This run uses the IHP SG13G2 PDK with a modified .lib file. The gates' delay, capacitance and power values were changed, so the results differ from those of the original IHP SG13G2. The other PDK files (.lef, .gds, wire RC) are unchanged.

--- src/rtl/pbs_turn_ctrl.sv ---
// -----------------------------------------------------------------------------
// pbs_turn_ctrl
//
// Purpose
//   Turn sequencer for the battle datapath. A go edge in IDLE runs one full
//   turn. The player half-turn runs first and the AI half-turn follows. Each
//   half-turn is:
//     SEL (1) -> WAIT (SETTLE_CYCLES) -> HIT (1) -> APPLY (1) -> CHK (SETTLE_CYCLES)
//   A miss in HIT skips APPLY and CHK and moves straight on. The block counts
//   completed turns. It ends the game in OVER when one side faints (p_win or
//   ai_win) or when the turn limit is reached (draw).
//
// Ports
//   clk       in   system clock, rising edge
//   rst       in   synchronous active-high reset; has priority over all inputs
//   go        in   player confirm level; only a rising edge starts a turn
//   accu      in   [4:0] accuracy of the selected move
//   acc_rng   in   [4:0] accuracy random value (bit 4 is always 0)
//   p_hp      in   [4:0] player HP
//   ai_hp     in   [4:0] AI HP
//   actr      out  trainer select (0 = player move, 1 = AI random move)
//   target    out  damage target (1 = AI, 0 = player)
//   app_dmg   out  one-cycle apply-damage strobe
//   stop      out  RNG freeze (1 = frozen) for the whole turn
//   busy      out  high in every state except IDLE and OVER
//   last_miss out  result of the most recent accuracy check
//   turn_cnt  out  [TURN_W-1:0] number of completed full turns
//   p_win     out  AI fainted
//   ai_win    out  player fainted
//   draw      out  turn limit reached with both sides alive
//
// Parameters
//   SETTLE_CYCLES  settle wait after move select and after apply (1..15)
//   TURN_W         width of the turn counter
//   MAX_TURNS      turn count that declares a draw; must be < 2**TURN_W
//
// Configuration macro
//   ACCURACY_CHECK_EN  when defined, HIT compares accu >= acc_rng and misses
//                      are possible. When undefined, every move hits,
//                      last_miss stays 0 and accu/acc_rng are ignored.
// -----------------------------------------------------------------------------
module pbs_turn_ctrl #(
  parameter int SETTLE_CYCLES = 2,
  parameter int TURN_W        = 5,
  parameter int MAX_TURNS     = 31
) (
  input  logic              clk,
  input  logic              rst,
  input  logic              go,
  input  logic [4:0]        accu,
  input  logic [4:0]        acc_rng,
  input  logic [4:0]        p_hp,
  input  logic [4:0]        ai_hp,
  output logic              actr,
  output logic              target,
  output logic              app_dmg,
  output logic              stop,
  output logic              busy,
  output logic              last_miss,
  output logic [TURN_W-1:0] turn_cnt,
  output logic              p_win,
  output logic              ai_win,
  output logic              draw
);

  typedef enum logic [3:0] {
    S_IDLE    = 4'd0,
    S_P_SEL   = 4'd1,
    S_P_WAIT  = 4'd2,
    S_P_HIT   = 4'd3,
    S_P_APPLY = 4'd4,
    S_P_CHK   = 4'd5,
    S_A_SEL   = 4'd6,
    S_A_WAIT  = 4'd7,
    S_A_HIT   = 4'd8,
    S_A_APPLY = 4'd9,
    S_A_CHK   = 4'd10,
    S_OVER    = 4'd11
  } state_e;

  // The wait counter is loaded with SETTLE_CYCLES-1 and counts down to 0.
  // This gives exactly SETTLE_CYCLES cycles in every WAIT and CHK state.
  localparam logic [3:0]        SETTLE_LAST = 4'(SETTLE_CYCLES - 1);
  localparam logic [TURN_W-1:0] MAX_T       = TURN_W'(MAX_TURNS);
  localparam logic [TURN_W-1:0] TURN_ONE    = TURN_W'(1);

  state_e              state_q, state_d;
  logic                go_q;
  logic                go_arm_q;
  logic [3:0]          wait_q, wait_d;
  logic                last_miss_q, last_miss_d;
  logic [TURN_W-1:0]   turn_q, turn_d;
  logic                p_win_q, p_win_d;
  logic                ai_win_q, ai_win_d;
  logic                draw_q, draw_d;
  logic                target_q, target_d;
  logic                actr_q, actr_d;

  logic                go_edge;
  logic                hit;
  logic                wait_done;
  logic [TURN_W-1:0]   turn_inc;

  // A rising edge only counts after go has been seen low at least once since
  // reset. Without this, a go held high through reset would look like a
  // fresh edge, because go_q is cleared by reset.
  assign go_edge   = go & ~go_q & go_arm_q;
  assign wait_done = (wait_q == 4'd0);
  assign turn_inc  = turn_q + TURN_ONE;

`ifdef ACCURACY_CHECK_EN
  // Unsigned 5-bit compare. acc_rng never exceeds 15.
  assign hit = (accu >= acc_rng);
`else
  logic unused_acc;
  assign unused_acc = ^{accu, acc_rng};
  assign hit        = 1'b1;
`endif

  // ---------------------------------------------------------------------------
  // State and registered flags
  // ---------------------------------------------------------------------------
  always_ff @(posedge clk) begin
    if (rst) begin
      state_q     <= S_IDLE;
      go_q        <= 1'b0;
      go_arm_q    <= 1'b0;
      wait_q      <= 4'd0;
      last_miss_q <= 1'b0;
      turn_q      <= '0;
      p_win_q     <= 1'b0;
      ai_win_q    <= 1'b0;
      draw_q      <= 1'b0;
      target_q    <= 1'b0;
      actr_q      <= 1'b0;
    end else begin
      state_q     <= state_d;
      go_q        <= go;
      if (!go) begin
        go_arm_q  <= 1'b1;
      end
      wait_q      <= wait_d;
      last_miss_q <= last_miss_d;
      turn_q      <= turn_d;
      p_win_q     <= p_win_d;
      ai_win_q    <= ai_win_d;
      draw_q      <= draw_d;
      target_q    <= target_d;
      actr_q      <= actr_d;
    end
  end

  // ---------------------------------------------------------------------------
  // Next-state logic
  // target and actr change when a SEL state is entered. This keeps target
  // steady for the whole half-turn, including the cycle before app_dmg.
  // ---------------------------------------------------------------------------
  always_comb begin
    state_d     = state_q;
    wait_d      = wait_q;
    last_miss_d = last_miss_q;
    turn_d      = turn_q;
    p_win_d     = p_win_q;
    ai_win_d    = ai_win_q;
    draw_d      = draw_q;
    target_d    = target_q;
    actr_d      = actr_q;

    unique case (state_q)
      S_IDLE: begin
        actr_d = 1'b0;
        if (go_edge) begin
          state_d  = S_P_SEL;
          target_d = 1'b1;
          actr_d   = 1'b0;
        end
      end

      // ----------------------------- player half ----------------------------
      S_P_SEL: begin
        state_d = S_P_WAIT;
        wait_d  = SETTLE_LAST;
      end

      S_P_WAIT: begin
        if (wait_done) begin
          state_d = S_P_HIT;
        end else begin
          wait_d = wait_q - 4'd1;
        end
      end

      S_P_HIT: begin
        last_miss_d = ~hit;
        if (hit) begin
          state_d = S_P_APPLY;
        end else begin
          // A miss skips the player's faint check and hands over to the AI.
          state_d  = S_A_SEL;
          target_d = 1'b0;
          actr_d   = 1'b1;
        end
      end

      S_P_APPLY: begin
        state_d = S_P_CHK;
        wait_d  = SETTLE_LAST;
      end

      S_P_CHK: begin
        if (wait_done) begin
          if (ai_hp == 5'd0) begin
            state_d = S_OVER;
            p_win_d = 1'b1;
          end else begin
            state_d  = S_A_SEL;
            target_d = 1'b0;
            actr_d   = 1'b1;
          end
        end else begin
          wait_d = wait_q - 4'd1;
        end
      end

      // ------------------------------ AI half -------------------------------
      S_A_SEL: begin
        state_d = S_A_WAIT;
        wait_d  = SETTLE_LAST;
      end

      S_A_WAIT: begin
        if (wait_done) begin
          state_d = S_A_HIT;
        end else begin
          wait_d = wait_q - 4'd1;
        end
      end

      S_A_HIT: begin
        last_miss_d = ~hit;
        if (hit) begin
          state_d = S_A_APPLY;
        end else begin
          // An AI miss ends the turn without a faint check.
          turn_d = turn_inc;
          if (turn_inc == MAX_T) begin
            state_d = S_OVER;
            draw_d  = 1'b1;
          end else begin
            state_d = S_IDLE;
            actr_d  = 1'b0;
          end
        end
      end

      S_A_APPLY: begin
        state_d = S_A_CHK;
        wait_d  = SETTLE_LAST;
      end

      S_A_CHK: begin
        if (wait_done) begin
          if (p_hp == 5'd0) begin
            state_d  = S_OVER;
            ai_win_d = 1'b1;
          end else begin
            turn_d = turn_inc;
            if (turn_inc == MAX_T) begin
              state_d = S_OVER;
              draw_d  = 1'b1;
            end else begin
              state_d = S_IDLE;
              actr_d  = 1'b0;
            end
          end
        end else begin
          wait_d = wait_q - 4'd1;
        end
      end

      // Terminal: only reset leaves OVER.
      S_OVER: begin
        state_d = S_OVER;
      end

      default: begin
        state_d = S_IDLE;
      end
    endcase
  end

  // ---------------------------------------------------------------------------
  // Outputs decoded from the state register
  // ---------------------------------------------------------------------------
  always_comb begin
    busy    = (state_q != S_IDLE) && (state_q != S_OVER);
    app_dmg = (state_q == S_P_APPLY) || (state_q == S_A_APPLY);
  end

  // The RNGs stay frozen from P_SEL through A_CHK, which is exactly busy.
  assign stop      = busy;
  assign actr      = actr_q;
  assign target    = target_q;
  assign last_miss = last_miss_q;
  assign turn_cnt  = turn_q;
  assign p_win     = p_win_q;
  assign ai_win    = ai_win_q;
  assign draw      = draw_q;

endmodule

--- config.mk ---
export PLATFORM = ihp-sg13g2
export DESIGN_NAME = pbs_turn_ctrl
export DESIGN_NICKNAME = d
export VERILOG_FILES = /design/src/rtl/pbs_turn_ctrl.sv
export SDC_FILE = /design/constraint.sdc
export NUM_CORES = 1
export LEC_CHECK = 0
export BUFFER_PORTS_ARGS = -buffer_cell sg13g2_buf_1
export CAP_MARGIN = 20
export CORE_MARGIN = 18
export CORE_UTILIZATION = 48
export DETAILED_ROUTE_END_ITERATION = 8
export LIB_FILES = /design/modified/sg13g2_stdcell_typ_1p20V_25C.lib
export PLACE_DENSITY = 0.77
export SETUP_SLACK_MARGIN = 0.05
export SYNTH_ARGS = -nofsm -noshare
export SYNTH_HDL_FRONTEND = slang
export SYNTH_SLANG_ARGS = --single-unit
--- constraint.sdc ---
create_clock -name clk -period 1.3 [get_ports clk]
set_input_delay 0 -clock clk [delete_from_list [all_inputs] [get_ports clk]]
set_output_delay 0 -clock clk [all_outputs]
set_load 0.005 [all_outputs]
--- ihp-sg13g2_excerpts/config.mk ---
# Excerpt of ihp-sg13g2/config.mk
# A value set with ?= is a default, which the design's own settings replace.
export DONT_USE_CELLS += \
sg13g2_lgcp_1 \
sg13g2_sighold \
sg13g2_slgcp_1 \
sg13g2_dfrbp_2
export MIN_ROUTING_LAYER    ?= Metal2
export MAX_ROUTING_LAYER    ?= Metal5
--- ihp-sg13g2_excerpts/tech.lef ---
# Excerpt of ihp-sg13g2/lef/sg13g2_tech.lef
LAYER Metal2
  TYPE ROUTING ;
  DIRECTION VERTICAL ;
  PITCH 0.48 ;
  WIDTH 0.20 ;
END Metal2
LAYER Metal3
  TYPE ROUTING ;
  DIRECTION HORIZONTAL ;
  PITCH 0.42 ;
  WIDTH 0.20 ;
END Metal3
LAYER Metal4
  TYPE ROUTING ;
  DIRECTION VERTICAL ;
  PITCH 0.48 ;
  WIDTH 0.20 ;
END Metal4
LAYER Metal5
  TYPE ROUTING ;
  DIRECTION HORIZONTAL ;
  PITCH 0.42 ;
  WIDTH 0.20 ;
END Metal5
# Excerpt of ihp-sg13g2/lef/sg13g2_stdcell.lef
SITE CoreSite
  CLASS CORE ;
  SIZE 0.48 BY 3.78 ;
END CoreSite
--- ihp-sg13g2_excerpts/setRC.tcl ---
# Excerpt of ihp-sg13g2/setRC.tcl
# kohm/um and pF/um, for estimates until the routed wires are extracted.
set_layer_rc -layer Metal2 -resistance 2.53519E-03 -capacitance 1.69121E-04
set_layer_rc -layer Metal3 -resistance 1.54329E-03 -capacitance 1.82832E-04
set_layer_rc -layer Metal4 -resistance 6.31424E-04 -capacitance 1.66454E-04
set_layer_rc -layer Metal5 -resistance 6.84051E-04 -capacitance 8.57431E-05
set_wire_rc -signal -resistance 2.07259E-03 -capacitance 1.73072E-04
set_wire_rc -clock -resistance 2.48603E-03 -capacitance 1.44812E-04
--- ihp-sg13g2_excerpts/modified/cells.lib ---
/* Modified .lib (not the original IHP SG13G2 values) */
/* An excerpt, not the whole library; the values are the modified ones that the flow read. Cells:
   for some kinds of gate, the type with the most total area after synthesis of the first run. Some
   cells of the worst setup path after synthesis of the first run are included. Delay tables are
   given for some arcs of that path, cut to the rows and columns near its slews and loads. Where
   several tables fit an arc's edges, the slowest sets its delay; tables that set no delay on this
   path are left out. Further tables are examples, with their first few index points only.
   Everything else is left out. */
/* /design/modified/sg13g2_stdcell_typ_1p20V_25C.lib (modified) */
library (sg13g2_stdcell_typ_1p20V_25C) {
  delay_model : table_lookup;
  capacitive_load_unit (1,pf);
  leakage_power_unit : "1pW";
  time_unit : "1ns";
  voltage_unit : "1V";
  nom_voltage : 1.2;
  power_lut_template (POWER_7x7ds1) {
    variable_1 : input_transition_time;
    variable_2 : total_output_net_capacitance;
  }
  lu_table_template (TIMING_DELAY_7x7ds1) {
    variable_1 : input_net_transition;
    variable_2 : total_output_net_capacitance;
  }
  power_lut_template (passive_POWER_7x1ds1) {
    variable_1 : input_transition_time;
  }
  cell (sg13g2_a21oi_1) {
    area : 9.072;
    cell_leakage_power : 48.0803;
    pin (Y) {
      direction : "output";
      function : "!((A1*A2)+B1)";
      max_capacitance : 0.3;
      timing () {
        related_pin : "A1";
        timing_sense : negative_unate;
        timing_type : combinational;
        cell_rise (TIMING_DELAY_7x7ds1) {
          index_1 ("0.0186, 0.0966, 0.174");
          index_2 ("0.001, 0.0234");
          values ( \
            "0.0394046, 0.150111", \
            "0.0610242, 0.177376", \
            "0.0728587, 0.2003" \
          );
        }
      }
      internal_power () {
        related_pin : "B1";
        rise_power (POWER_7x7ds1) {
          index_1 ("0.0186, 0.0966, 0.174");
          index_2 ("0.001, 0.0234");
          values ( \
            "0.00365993, 0.00439017", \
            "0.00356292, 0.00398402", \
            "0.00381425, 0.00385908" \
          );
        }
      }
    }
    pin (A1) {
      direction : "input";
      capacitance : 0.00388796;
    }
    pin (A2) {
      direction : "input";
      capacitance : 0.00393384;
    }
    pin (B1) {
      direction : "input";
      capacitance : 0.00371299;
    }
  }
  cell (sg13g2_and2_1) {
    area : 9.072;
    cell_leakage_power : 90.8226;
    pin (X) {
      direction : "output";
      function : "(A*B)";
      max_capacitance : 0.3;
    }
    pin (A) {
      direction : "input";
      capacitance : 0.00312735;
    }
    pin (B) {
      direction : "input";
      capacitance : 0.00311943;
    }
  }
  cell (sg13g2_and4_1) {
    area : 14.5152;
    pin (X) {
      direction : "output";
      function : "(A*B*C*D)";
      max_capacitance : 0.3;
      timing () {
        related_pin : "D";
        timing_sense : positive_unate;
        timing_type : combinational;
        cell_rise (TIMING_DELAY_7x7ds1) {
          index_1 ("0.0966, 0.174");
          index_2 ("0.001, 0.0234");
          values ( \
            "0.248076, 0.371255", \
            "0.278458, 0.403185" \
          );
        }
      }
    }
    pin (A) {
      direction : "input";
      capacitance : 0.00291482;
    }
    pin (B) {
      direction : "input";
      capacitance : 0.00306982;
    }
    pin (C) {
      direction : "input";
      capacitance : 0.00306416;
    }
    pin (D) {
      direction : "input";
      capacitance : 0.00307395;
    }
  }
  cell (sg13g2_buf_1) {
    area : 7.2576;
    cell_leakage_power : 38.6109;
    pin (X) {
      direction : "output";
      function : "A";
      max_capacitance : 0.3;
    }
    pin (A) {
      direction : "input";
      capacitance : 0.00291977;
    }
  }
  cell (sg13g2_buf_2) {
    area : 9.072;
    pin (X) {
      direction : "output";
      function : "A";
      max_capacitance : 0.6;
      timing () {
        related_pin : "A";
        timing_sense : positive_unate;
        timing_type : combinational;
        cell_rise (TIMING_DELAY_7x7ds1) {
          index_1 ("0.0186, 0.0966");
          index_2 ("0.001, 0.0468");
          values ( \
            "0.0465367, 0.104748", \
            "0.077612, 0.13672" \
          );
        }
      }
    }
    pin (A) {
      direction : "input";
      capacitance : 0.00337885;
    }
  }
  cell (sg13g2_dfrbpq_1) {
    area : 48.9888;
    cell_leakage_power : 188.891;
    pin (Q) {
      direction : "output";
      function : "IQ";
      max_capacitance : 0.3;
      timing () {
        related_pin : "CLK";
        timing_sense : non_unate;
        timing_type : rising_edge;
        cell_fall (TIMING_DELAY_7x7ds1) {
          index_1 ("0.0186, 0.0966");
          index_2 ("0.001, 0.0234, 0.039");
          values ( \
            "0.212913, 0.288583, 0.336349", \
            "0.264814, 0.340657, 0.388612" \
          );
        }
      }
    }
    pin (CLK) {
      direction : "input";
      capacitance : 0.00387755;
      internal_power () {
        rise_power (passive_POWER_7x1ds1) {
          index_1 ("0.0186, 0.0966");
          values ( \
            "0.0131457, 0.012686" \
          );
        }
      }
    }
    pin (D) {
      direction : "input";
      capacitance : 0.00198747;
    }
    pin (RESET_B) {
      direction : "input";
      capacitance : 0.00712132;
    }
    ff (IQ,IQN) {
      clear : "RESET_B'";
      clocked_on : "CLK";
      next_state : "D";
    }
  }
  cell (sg13g2_inv_1) {
    area : 5.4432;
    cell_leakage_power : 28.9815;
    pin (Y) {
      direction : "output";
      function : "!(A)";
      max_capacitance : 0.3;
      timing () {
        related_pin : "A";
        timing_sense : negative_unate;
        timing_type : combinational;
        cell_rise (TIMING_DELAY_7x7ds1) {
          index_1 ("0.0186, 0.0966, 0.174");
          index_2 ("0.001, 0.0234, 0.039");
          values ( \
            "0.0269398, 0.111215, 0.167859", \
            "0.0521818, 0.166866, 0.225768", \
            "0.0647917, 0.210949, 0.27672" \
          );
        }
      }
    }
    pin (A) {
      direction : "input";
      capacitance : 0.00389973;
    }
  }
  cell (sg13g2_mux2_1) {
    area : 18.144;
    cell_leakage_power : 169.974;
    pin (X) {
      direction : "output";
      function : "(!S*A0)+(S*A1)";
      max_capacitance : 0.3;
      timing () {
        related_pin : "A0";
        timing_sense : positive_unate;
        timing_type : combinational;
        cell_rise (TIMING_DELAY_7x7ds1) {
          index_1 ("0.0186, 0.0966, 0.174");
          index_2 ("0.001, 0.0234, 0.039");
          values ( \
            "0.0769849, 0.1458, 0.189055", \
            "0.111591, 0.18073, 0.22408", \
            "0.13514, 0.20515, 0.248638" \
          );
        }
      }
    }
    pin (A0) {
      direction : "input";
      capacitance : 0.00272494;
    }
    pin (A1) {
      direction : "input";
      capacitance : 0.00282692;
    }
    pin (S) {
      direction : "input";
      capacitance : 0.0049493;
    }
  }
  cell (sg13g2_nand3b_1) {
    area : 12.7008;
    cell_leakage_power : 53.8096;
    pin (Y) {
      direction : "output";
      function : "!(!A_N*B*C)";
      max_capacitance : 0.3;
    }
    pin (A_N) {
      direction : "input";
      capacitance : 0.00255594;
    }
    pin (B) {
      direction : "input";
      capacitance : 0.00341905;
    }
    pin (C) {
      direction : "input";
      capacitance : 0.00343832;
    }
  }
  cell (sg13g2_nand4_1) {
    area : 10.8864;
    pin (Y) {
      direction : "output";
      function : "!(A*B*C*D)";
      max_capacitance : 0.3;
      timing () {
        related_pin : "D";
        timing_sense : negative_unate;
        timing_type : combinational;
        cell_fall (TIMING_DELAY_7x7ds1) {
          index_1 ("0.0186, 0.0966");
          index_2 ("0.001, 0.0234");
          values ( \
            "0.0713424, 0.224365", \
            "0.0935628, 0.249387" \
          );
        }
      }
    }
    pin (A) {
      direction : "input";
      capacitance : 0.00330168;
    }
    pin (B) {
      direction : "input";
      capacitance : 0.00346189;
    }
    pin (C) {
      direction : "input";
      capacitance : 0.00348343;
    }
    pin (D) {
      direction : "input";
      capacitance : 0.00344924;
    }
  }
  cell (sg13g2_nor2_1) {
    area : 7.2576;
    cell_leakage_power : 54.7295;
    pin (Y) {
      direction : "output";
      function : "!(A+B)";
      max_capacitance : 0.3;
      timing () {
        related_pin : "B";
        timing_sense : negative_unate;
        timing_type : combinational;
        cell_rise (TIMING_DELAY_7x7ds1) {
          index_1 ("0.0186, 0.0966, 0.174");
          index_2 ("0.001, 0.0234");
          values ( \
            "0.036507, 0.172921", \
            "0.0600678, 0.209284", \
            "0.0727944, 0.243542" \
          );
        }
      }
      internal_power () {
        related_pin : "B";
        rise_power (POWER_7x7ds1) {
          index_1 ("0.0186, 0.0966");
          index_2 ("0.001, 0.0234, 0.039");
          values ( \
            "0.00261938, 0.0031093, 0.00311224", \
            "0.00252156, 0.00281228, 0.00285393" \
          );
        }
      }
    }
    pin (A) {
      direction : "input";
      capacitance : 0.00331434;
    }
    pin (B) {
      direction : "input";
      capacitance : 0.00318178;
    }
  }
  cell (sg13g2_o21ai_1) {
    area : 9.072;
    cell_leakage_power : 54.4552;
    pin (Y) {
      direction : "output";
      function : "!((A1+A2)*B1)";
      max_capacitance : 0.3;
      timing () {
        related_pin : "A1";
        timing_sense : negative_unate;
        timing_type : combinational;
        cell_rise (TIMING_DELAY_7x7ds1) {
          index_1 ("0.0186, 0.0966, 0.174");
          index_2 ("0.001, 0.0234, 0.039");
          values ( \
            "0.090236, 0.301896, 0.446828", \
            "0.12872, 0.345643, 0.490957", \
            "0.153743, 0.383083, 0.528929" \
          );
        }
      }
    }
    pin (A1) {
      direction : "input";
      capacitance : 0.00367499;
    }
    pin (A2) {
      direction : "input";
      capacitance : 0.00364125;
    }
    pin (B1) {
      direction : "input";
      capacitance : 0.0034985;
    }
  }
  cell (sg13g2_or4_1) {
    area : 14.5152;
    cell_leakage_power : 58.3312;
    pin (X) {
      direction : "output";
      function : "(A+B+C+D)";
      max_capacitance : 0.3;
      timing () {
        related_pin : "A";
        timing_sense : positive_unate;
        timing_type : combinational;
        cell_rise (TIMING_DELAY_7x7ds1) {
          index_1 ("0.0186, 0.0966");
          index_2 ("0.001, 0.0234, 0.039");
          values ( \
            "0.0952455, 0.193439, 0.25574", \
            "0.155988, 0.253966, 0.316288" \
          );
        }
      }
    }
    pin (A) {
      direction : "input";
      capacitance : 0.00346772;
    }
    pin (B) {
      direction : "input";
      capacitance : 0.00334618;
    }
    pin (C) {
      direction : "input";
      capacitance : 0.00330228;
    }
    pin (D) {
      direction : "input";
      capacitance : 0.00319227;
    }
  }
  cell (sg13g2_tiehi) {
    area : 7.2576;
    cell_leakage_power : 37.743;
    pin (L_HI) {
      direction : "output";
      function : "1";
    }
  }
  cell (sg13g2_xor2_1) {
    area : 14.5152;
    cell_leakage_power : 90.5603;
    pin (X) {
      direction : "output";
      function : "(A^B)";
      max_capacitance : 0.3;
      timing () {
        related_pin : "B";
        timing_sense : positive_unate;
        timing_type : combinational;
        when : "!A";
        cell_fall (TIMING_DELAY_7x7ds1) {
          index_1 ("0.0186, 0.0966, 0.174");
          index_2 ("0.001, 0.0234");
          values ( \
            "0.111731, 0.195789", \
            "0.154806, 0.240857", \
            "0.184138, 0.272354" \
          );
        }
      }
    }
    pin (A) {
      direction : "input";
      capacitance : 0.00528565;
    }
    pin (B) {
      direction : "input";
      capacitance : 0.00472476;
    }
  }
}
# results with the modified .lib
Cells and area after synthesis of the first run, for the excerpt's cell types
cells by type
  cell type                      number  area of all instances (µm²)
  dfrbpq_1                       20      979.8
  nor2_1                         21      152.4
  a21oi_1                        13      117.9
  o21ai_1                        11      99.8
  and2_1                         7       63.5
  nand3b_1                       5       63.5
  xor2_1                         4       58.1
  mux2_1                         3       54.4
  buf_1                          6       43.5
  inv_1                          8       43.5
  buf_2                          4       36.3
  nand4_1                        3       32.7
  or4_1                          2       29.0
  and4_1                         1       14.5
  tiehi                          1       7.3
  types not in the excerpt (15)  41      424.4
  total                          150     2220.7

Cell delays on the worst setup path before layout of the first run
OpenSTA, ideal clock, no wires.

launch
  kind = flip-flop to flip-flop
  launch clock arrival = 0.0000 ns

arc by arc
  cell type  pins      edges         input slew (ns)  load capacitance (pF)  arc delay (ns)  arrival at the output (ns)
  dfrbpq_1   CLK -> Q  rise -> fall  0.0000           0.0281                 0.2905          0.2905
  nor4_2     B -> Y    fall -> rise  0.1278           0.0070                 0.1800          0.4705
  and4_1     D -> X    rise -> rise  0.1296           0.0034                 0.2745          0.7450
  buf_2      A -> X    rise -> rise  0.0612           0.0251                 0.0944          0.8394
  nand4_1    D -> Y    rise -> fall  0.0523           0.0046                 0.1061          0.9455
  xor2_1     B -> X    fall -> fall  0.0865           0.0031                 0.1573          1.1028
  nor2_1     B -> Y    fall -> rise  0.0708           0.0020                 0.0586          1.1613

at the end point
  arrival = 1.1613 ns
  data required time = 1.1281 ns
  path slack = -0.0332 ns

# results with the modified .lib
==> key figures, run 1 <==
Outcome
  – Status: finished with violations
  – Failing checks: negative setup slack

Yosys
  – Post-synth cell types: 30
  – Register bit total from synthesis: 20
  – Avg Cell Area, Syn: between 10 and 15 sq um
  – Syn. warnings: 1
  – Main synth FF type: dfrbpq_1
  – Post-Syn Instances: 150
  – Cell Area, Synth: approximately 2200 sq um
  – Post-synth top area cell: dfrbpq_1
  – Post-synthesis sequential area ratio: approximately 44%
  – Largest cells by area after synthesis: dfrbpq_1 44%, nor2_1 6.9%, a21oi_1 5.3%, o21ai_1 4.5%, nand3b_1 2.9%
  – Share of the synthesized area in the top cell type: 44.12%

Placement
  – Gp weighted congestion: around 0.53
  – Final HPWL from detailed placement: about 3700 um
  – Input/output buffers: 25

Timing
  – Max-slew violation count: 0
  – Fin crit period: approximately 1300 ps
  – Final worst setup slack: -26.97 ps
  – Final setup TNS: -113.8 ps
  – Final Hold Viols: 0
  – Period utilization: 102.1%
  – Post-Route Skew: 11.12 ps
  – Max-fanout violation count: 0
  – Max Fclk: between 700 and 800 MHz
  – Worst slew margin: between 80 and 90%
  – Final setup viols: 7
  – Hold slack: 3.120 ps
  – RSZ-0062 raised after global routing: yes
  – Worst slew pin tran: 278.3 ps

Power
  – Part of the power in registers: a little over two fifths
  – LEAKAGE: about 57 nW
  – Sw Share: 28.32%
  – Combinational Power Share: between 40% and 50%
  – P_int: between 1.5 and 2 mW
  – Power per cell area: roughly 910 nW/um^2
  – Power share of the clock group: between 10% and 20%
  – Max IR drop VDD: roughly 9.4 mV
  – Psw: 757.7 uW

Route
  – Routed len/inst: a little over 20 um
  – WL Metal2: between 2000 and 3000 um
  – Pre-Repair DR Iteration Count: 4
  – Via density: approximately 5.7
  – Metal3 wire len: 1792 um
  – DRC: 0
  – Routed Antenna Nets: 0
  – Total length of routed Metal4 wires: 236 um
  – WL final: ~4900 um
  – Initial DRC Count: between 150 and 200
  – Via count: approximately 1300

Critical path
  – Crit. End Element: flip-flop
  – Top Family by Delay on Critical Path: simple AND/OR/NAND/NOR gates
  – Critical path startpoint category: flip-flop
  – Reg2Reg Launch Point: wait_q[3]
  – R2R Path End: turn_cnt[4]
  – Worst path arrival time: 1350 ps
  – Worst Reg-to-Reg Cells: 6
  – Crit-path slowest cell: dfrbpq_2
  – Worst-path fanout max: 5
  – CP Class: flip-flop to flip-flop
  – Crit-path max cell delay: 280 ps
  – Crit path cell chain: nor4_2 > and4_1 > buf_2 > nand4_1 > xor2_1 > nor2_1
  – CP required: about 1300 ps
  – CP Buf/Inv Count: 1
  – Worst reg-to-reg setup slack: -30 ps

Global routing
  – GRT Overall Usage: under 10%
  – Pin count of the biggest net entering global routing: 9
  – Vias in the first global route: 1255
  – Global route overflow: 0
  – Initial antenna violation count: 0
  – First-pass GRT wire length: between 7000 and 8000 um

Floorplan
  – Initial Util: 51.06%
  – Core ar.: about 4300 sq um
  – Tap Count: 0
  – Ports: 37
  – Site Rows: 17
  – Die W: approximately 100 um
  – Total Die Area: between 10000 and 15000 sq um
  – Die H: between 100 and 150 um

Layout
  – Share of post-route cells with drive strength above 1: about an eighth
  – Synthesis-to-layout area growth: 32.52%
  – N_diodes: 0
  – Final #Nets: roughly 260

Hold path
  – Min-delay src: rst
  – Worst Hold Endpoint: state_q[2]
  – Hold Path Class: primary input to flip-flop
  – Worst hold path depth: 2

Clock network
  – Number of H-tree levels: 2
  – CTS tree: built
  – Clock transition at the registers of the reported paths: around 70 ps
  – TritonCTS Buffers: 5
  – Worst-Skew Late Latency: approximately 180 ps
  – Clock Tree Buf Depth: 2
  – CTS root buffer: buf_2
  – Clock sink count: 20

Run
  – Max cap viols: 0
==> per-layer routing <==
layer | GRT usage [%] | vias to the layer above | part of all wire [%]
Metal5 | 0 | - | 0.12
Metal4 | 0 | 2 | 4.8
Metal3 | 8.280 | 60 | 37
Metal2 | 18.83 | 599 | 58
Metal1 | - | 682 | -
==> registers in the layout (all words and copies together), names as in the netlist <==
signal,count
turn_cnt,5
state_q,4
wait_q,4
actr,1
ai_win,1
draw,1
go_arm_q,1
go_q,1
p_win,1
target,1
==> cells in the mapped netlist (2+ instances only) <==
library cell   n
a221oi_1       3
a22oi_1        4
xor2_1         4
mux2_1         3
a21oi_1       13
buf_2          4
nand4_1        3
or4_1          2
nand2_1        8
nand3b_1       5
inv_1          8
xnor2_1        3
nand2b_1       4
nor2b_1        2
nor4_1         3
and2_1         7
buf_1          6
nor2_1        21
nor3_1         2
nand3_1        6
dfrbpq_1      20
o21ai_1       11
==> stage by stage <==
step | util, % | instances | worst slack, ps | power, mW | cell area, sq um
floorplan | - | 169 | 52.14 | 1.788 | 2362
global placement | 61.49 | 212 | -11.20 | 2.049 | 2674
detailed placement | 61.49 | 212 | -51.62 | 2.076 | 2674
CTS | 65.16 | 227 | -52.65 | 2.478 | 2834
global route | 67.67 | 236 | -134.2 | 2.815 | 2943
finish | 67.67 | 236 | -26.97 | 2.676 | 2943
==> worst max path at each step <==
| stage | cells after the start | end | startpoint |
|---|---|---|---|
| floorplan | 6 | turn_cnt[3] | state_q[1] |
| global placement | 6 | turn_cnt[4] | state_q[1] |
| detailed placement | 6 | turn_cnt[3] | wait_q[3] |
| CTS | 6 | turn_cnt[3] | wait_q[0] |
| global route | 7 | turn_cnt[0] | wait_q[3] |
| finish | 6 | turn_cnt[4] | wait_q[3] |
==> area by class of cell <==
| type | count | area, sq um |
|---|---|---|
| Multi-Input combinational cell | 110 | 1138 |
| Tie cell | 21 | 152.4 |
| Timing Repair Buffer | 69 | 547.9 |
| Sequential cell | 20 | 994.3 |
| Clock buffer | 8 | 67.13 |
| Fill cell | 234 | 1406 |
| Inverter | 8 | 43.55 |
==> layout by cell type, fill, tap and decap left out, types with 3 or more instances in the layout <==
master,synthesis,routed
a21oi_1,13,11
a221oi_1,3,3
a22oi_1,4,4
and2_1,7,6
buf_1,6,61
buf_2,4,13
dfrbpq_1,20,12
dfrbpq_2,0,8
inv_1,8,8
mux2_1,3,3
nand2_1,8,8
nand2b_1,4,4
nand3_1,6,6
nand3b_1,5,5
nand4_1,3,3
nor2_1,21,20
o21ai_1,11,11
tiehi,1,20
xnor2_1,3,3
xor2_1,4,4
==> worst reg2reg max path, stage by stage, from the launching register on <==
cell	delay (ps)
dfrbpq_2	280
nor4_2	180
and4_1	260
buf_2	100
nand4_1	120
xor2_1	170
nor2_1	70
==> timing repair <==
item                                   in CTS  in global routing
gates resized for setup                     6                 11
endpoints found under the hold margin       2                  0
pin swaps                                   8                 12
hold buffers                                1                  0
setup buffers                               6                  9
setup endpoints to repair                  16                 21
==> power groups by stage <==
stage	Clock (mW)	Sequential (mW)	Combinational, mW
floorplan	0	1.18	0.608
global placement	0	1.18	0.868
detailed placement	0	1.18	0.891
CTS	0.339	1.17	0.973
global route	0.378	1.17	1.26
finish	0.332	1.17	1.17
==> logic make-up (layout without fill, tap and decap cells) <==
| logic type | count (synthesis) | in the layout | share of synthesized area, % |
|---|---|---|---|
| AND/OR/NAND/NOR | 68 | 68 | 28.35 |
| AO/OA/AOI/OAI | 32 | 32 | 14.29 |
| flip-flops | 20 | 20 | 44.12 |
| buffers and inverters | 18 | 85 | 5.556 |
| XOR/XNOR | 7 | 7 | 4.575 |
| multiplexers | 3 | 3 | 2.451 |
| other | 2 | 21 | 0.6536 |
No activity file was read; power rests on OpenSTA's default activity.
==> run 2: changes to the inputs <==
Settings changed: ABC_AREA set to 1, GPL_TIMING_DRIVEN set to 1, REMOVE_ABC_BUFFERS set to 1.
# results with the modified .lib
==> run 2 against run 1 <==
  * The flow now finishes without violations
  * Combinational power is 26% lower
  * Sequential cell count did not move
  * Clock skew is 2.0 ps lower
  * Largest power group unchanged
  * Highest routed layer unchanged
==> key figures, run 2 <==
Outcome
  – Status: completed

Global routing
  – Vias in the first global route: 1127
  – Pin count of the biggest net entering global routing: 9
  – GR Util Metal4: 0%
  – Global route overflow: 0
  – Metal2 Use GR: 15.38%
  – Metal3 Usage GRT: around 8.2%
  – Initial antenna violation count: 0
  – GRT Overall Usage: 5.648%
  – GRT busiest layer: Metal2
  – First-pass GRT wire length: 6696 um

Timing
  – Hold slack: roughly 8.5 ps
  – Final worst setup slack: between 100 and 150 ps
  – Period utilization: approximately nine tenths
  – Max-slew violation count: 0
  – Worst slew pin tran: 170.8 ps
  – Max-fanout violation count: 0
  – Final setup TNS: 0 ps
  – Final setup viols: 0
  – Final Hold Viols: 0
  – RSZ-0062 raised after global routing: no
  – Post-Route Skew: just over 9 ps
  – Fin crit period: 1164 ps
  – Max Fclk: ~860 MHz
  – Worst slew margin: just over 90%

Layout
  – Design area: 2665 sq um
  – Synthesis-to-layout area growth: 22.52%
  – Share of post-route cells with drive strength above 1: between 10% and 20%
  – Final #Nets: 250
  – Finished Layout Cells: around 230
  – Final core occ: between 60% and 70%
  – Most common cell after layout, fill and taps aside: buf_1
  – Largest register FFs: 5
  – Commonest cells after routing, fill and taps aside: 42 x buf_1, 34 x nand2_1, 20 x tiehi, 17 x inv_1, 17 x dfrbpq_1
  – N_diodes: 0

Clock network
  – CTS tree: built
  – Hold buffers post-CTS: 0
  – TritonCTS Buffers: 5
  – Worst-Skew Late Latency: about 170 ps
  – Number of H-tree levels: 2
  – Clock Tree Buf Depth: 2
  – Clock sink count: 20
  – Clock transition at the registers of the reported paths: ~60 ps
  – CTS root buffer: buf_2

Yosys
  – Register bit total from synthesis: 20
  – Avg Cell Area, Syn: 13.43 sq um
  – Post-Syn Instances: between 150 and 200
  – Largest cells by area after synthesis: dfrbpq_1 45%, nand2_1 11%, a21oi_1 7.1%, nor2_1 5.7%, inv_1 4.3%
  – Post-synth cell types: 26
  – Post-synth top area cell: dfrbpq_1
  – Cell Area, Synth: approximately 2200 sq um
  – Synth top cells by count: 34 x nand2_1, 20 x dfrbpq_1, 17 x a21oi_1, 17 x inv_1, 17 x nor2_1
  – Post-synthesis sequential area ratio: ~45%
  – Main synth FF type: dfrbpq_1
  – Most common cell in the netlist: nand2_1
  – Share of the synthesized area in the top cell type: 45.04%
  – Syn. warnings: 1

Critical path
  – R2R Path End: turn_cnt[0]
  – Reg2Reg Launch Point: state_q[3]
  – Crit. End Element: flip-flop
  – CP required: ~1300 ps
  – Worst Reg-to-Reg Cells: 8
  – Critical path startpoint category: flip-flop
  – CP Class: flip-flop to flip-flop
  – Worst-path fanout max: 5
  – Worst path arrival time: 1150 ps
  – Worst reg-to-reg setup slack: 140 ps

Power
  – Max IR drop VDD: 11.07 mV
  – Total power: ~2.3 mW
  – LEAKAGE: ~64 nW
  – Power per cell area: slightly below 900 nW/um^2

Route
  – DRC: 0
  – Via count: approximately 1200
  – Initial DRC Count: 80
  – Via density: ~5.2
  – WL final: 3986 um
  – Routed len/inst: around 18 um
  – Pre-Repair DR Iteration Count: 4
  – Routed Antenna Nets: 0

Placement
  – Gp weighted congestion: about 0.53
  – DP Area: ~2500 sq um
  – Placed cells: 208
  – Post-Place Setup Slack: roughly 60 ps
  – Input/output buffers: 25
  – Final HPWL from detailed placement: 3161 um

Floorplan
  – Die W: around 100 um
  – Die H: between 100 and 150 um
  – Tap Count: 0
  – Ports: 37
  – Site Rows: 17
  – Core ar.: about 4300 sq um
  – Total Die Area: 10680 sq um
  – Initial Util: roughly half

Hold path
  – Worst Hold Endpoint: go_arm_q
  – Min-delay src: go
  – Worst hold path depth: 2
  – Hold Path Class: primary input to flip-flop

Run
  – Max cap viols: 0
## run 2: cell types whose count changed in the layout (fill, tap and decap cells not counted), sizes merged, moves of 5 or more
cell / before / now
nand2: 8 / 37
buf: 76 / 48
inv: 8 / 21
o21ai: 11 / 1
and2: 7 / 0
nor2b: 3 / 8
## run 2: critical path: stages, from the launching register on
cell	delay, ps
dfrbpq_2	350
inv_8	60
nor2_2	80
nand2_2	70
nor2_2	90
nand2_2	90
inv_2	90
nor2_1	60
nor3_2	80
## run 2: layout make-up
class / count / area, sq um
tie: 21 / 152.4
inverter: 21 / 136.1
timing repair buffer: 43 / 319.3
sequential: 20 / 985.2
clock buffer: 5 / 45.36
fill: 242 / 1622
multi-input combinational: 115 / 1027
## run 2: timing repair
item	4_1_cts	5_1_grt
endpoints found under the hold margin	0	0
setup buffers	0	12
endpoints found under the setup margin	6	12
resized for setup	2	5
pin swaps	0	3
## run 2: report_power, final
| group | total, mW | switching [mW] | internal (mW) |
|---|---|---|---|
| logic | 0.870 | 0.465 | 0.404 |
| clock network | 0.274 | 0.152 | 0.122 |
| registers | 1.18 | 0.0508 | 1.13 |
| total | 2.33 | 0.668 | 1.66 |
## run 2: routing by layer
layer / routed length (um) / vias up
Metal5: 19 / -
Metal4: 120 / 2
Metal3: 1573 / 28
Metal2: 2272 / 502
Metal1: - / 633
## run 2: how the worst max path moves through the flow
stage                     startpoint  depth (start not counted)     endpoint  slack (ps)
after global placement    state_q[3]                          8  turn_cnt[0]          90
after floorplan           state_q[3]                          9  turn_cnt[1]         120
after global routing       wait_q[2]                         10         actr          50
after detailed placement  state_q[3]                          8  turn_cnt[0]          60
final                     state_q[3]                          8  turn_cnt[0]         140
after CTS                  wait_q[0]                          7   state_q[3]          60
## run 2: kinds of logic (layout without fill, tap and decap cells)
kind of cell / after synthesis / count (layout) / synth area share (%)
AOI/OAI and AO/OA: 24 / 24 / 10.75
xor gates and xnor gates: 3 / 3 / 2.002
buffers and inverters: 25 / 69 / 7.757
DFF: 20 / 20 / 45.04
other: 2 / 21 / 0.6673
and+or+nand+nor: 88 / 88 / 33.78
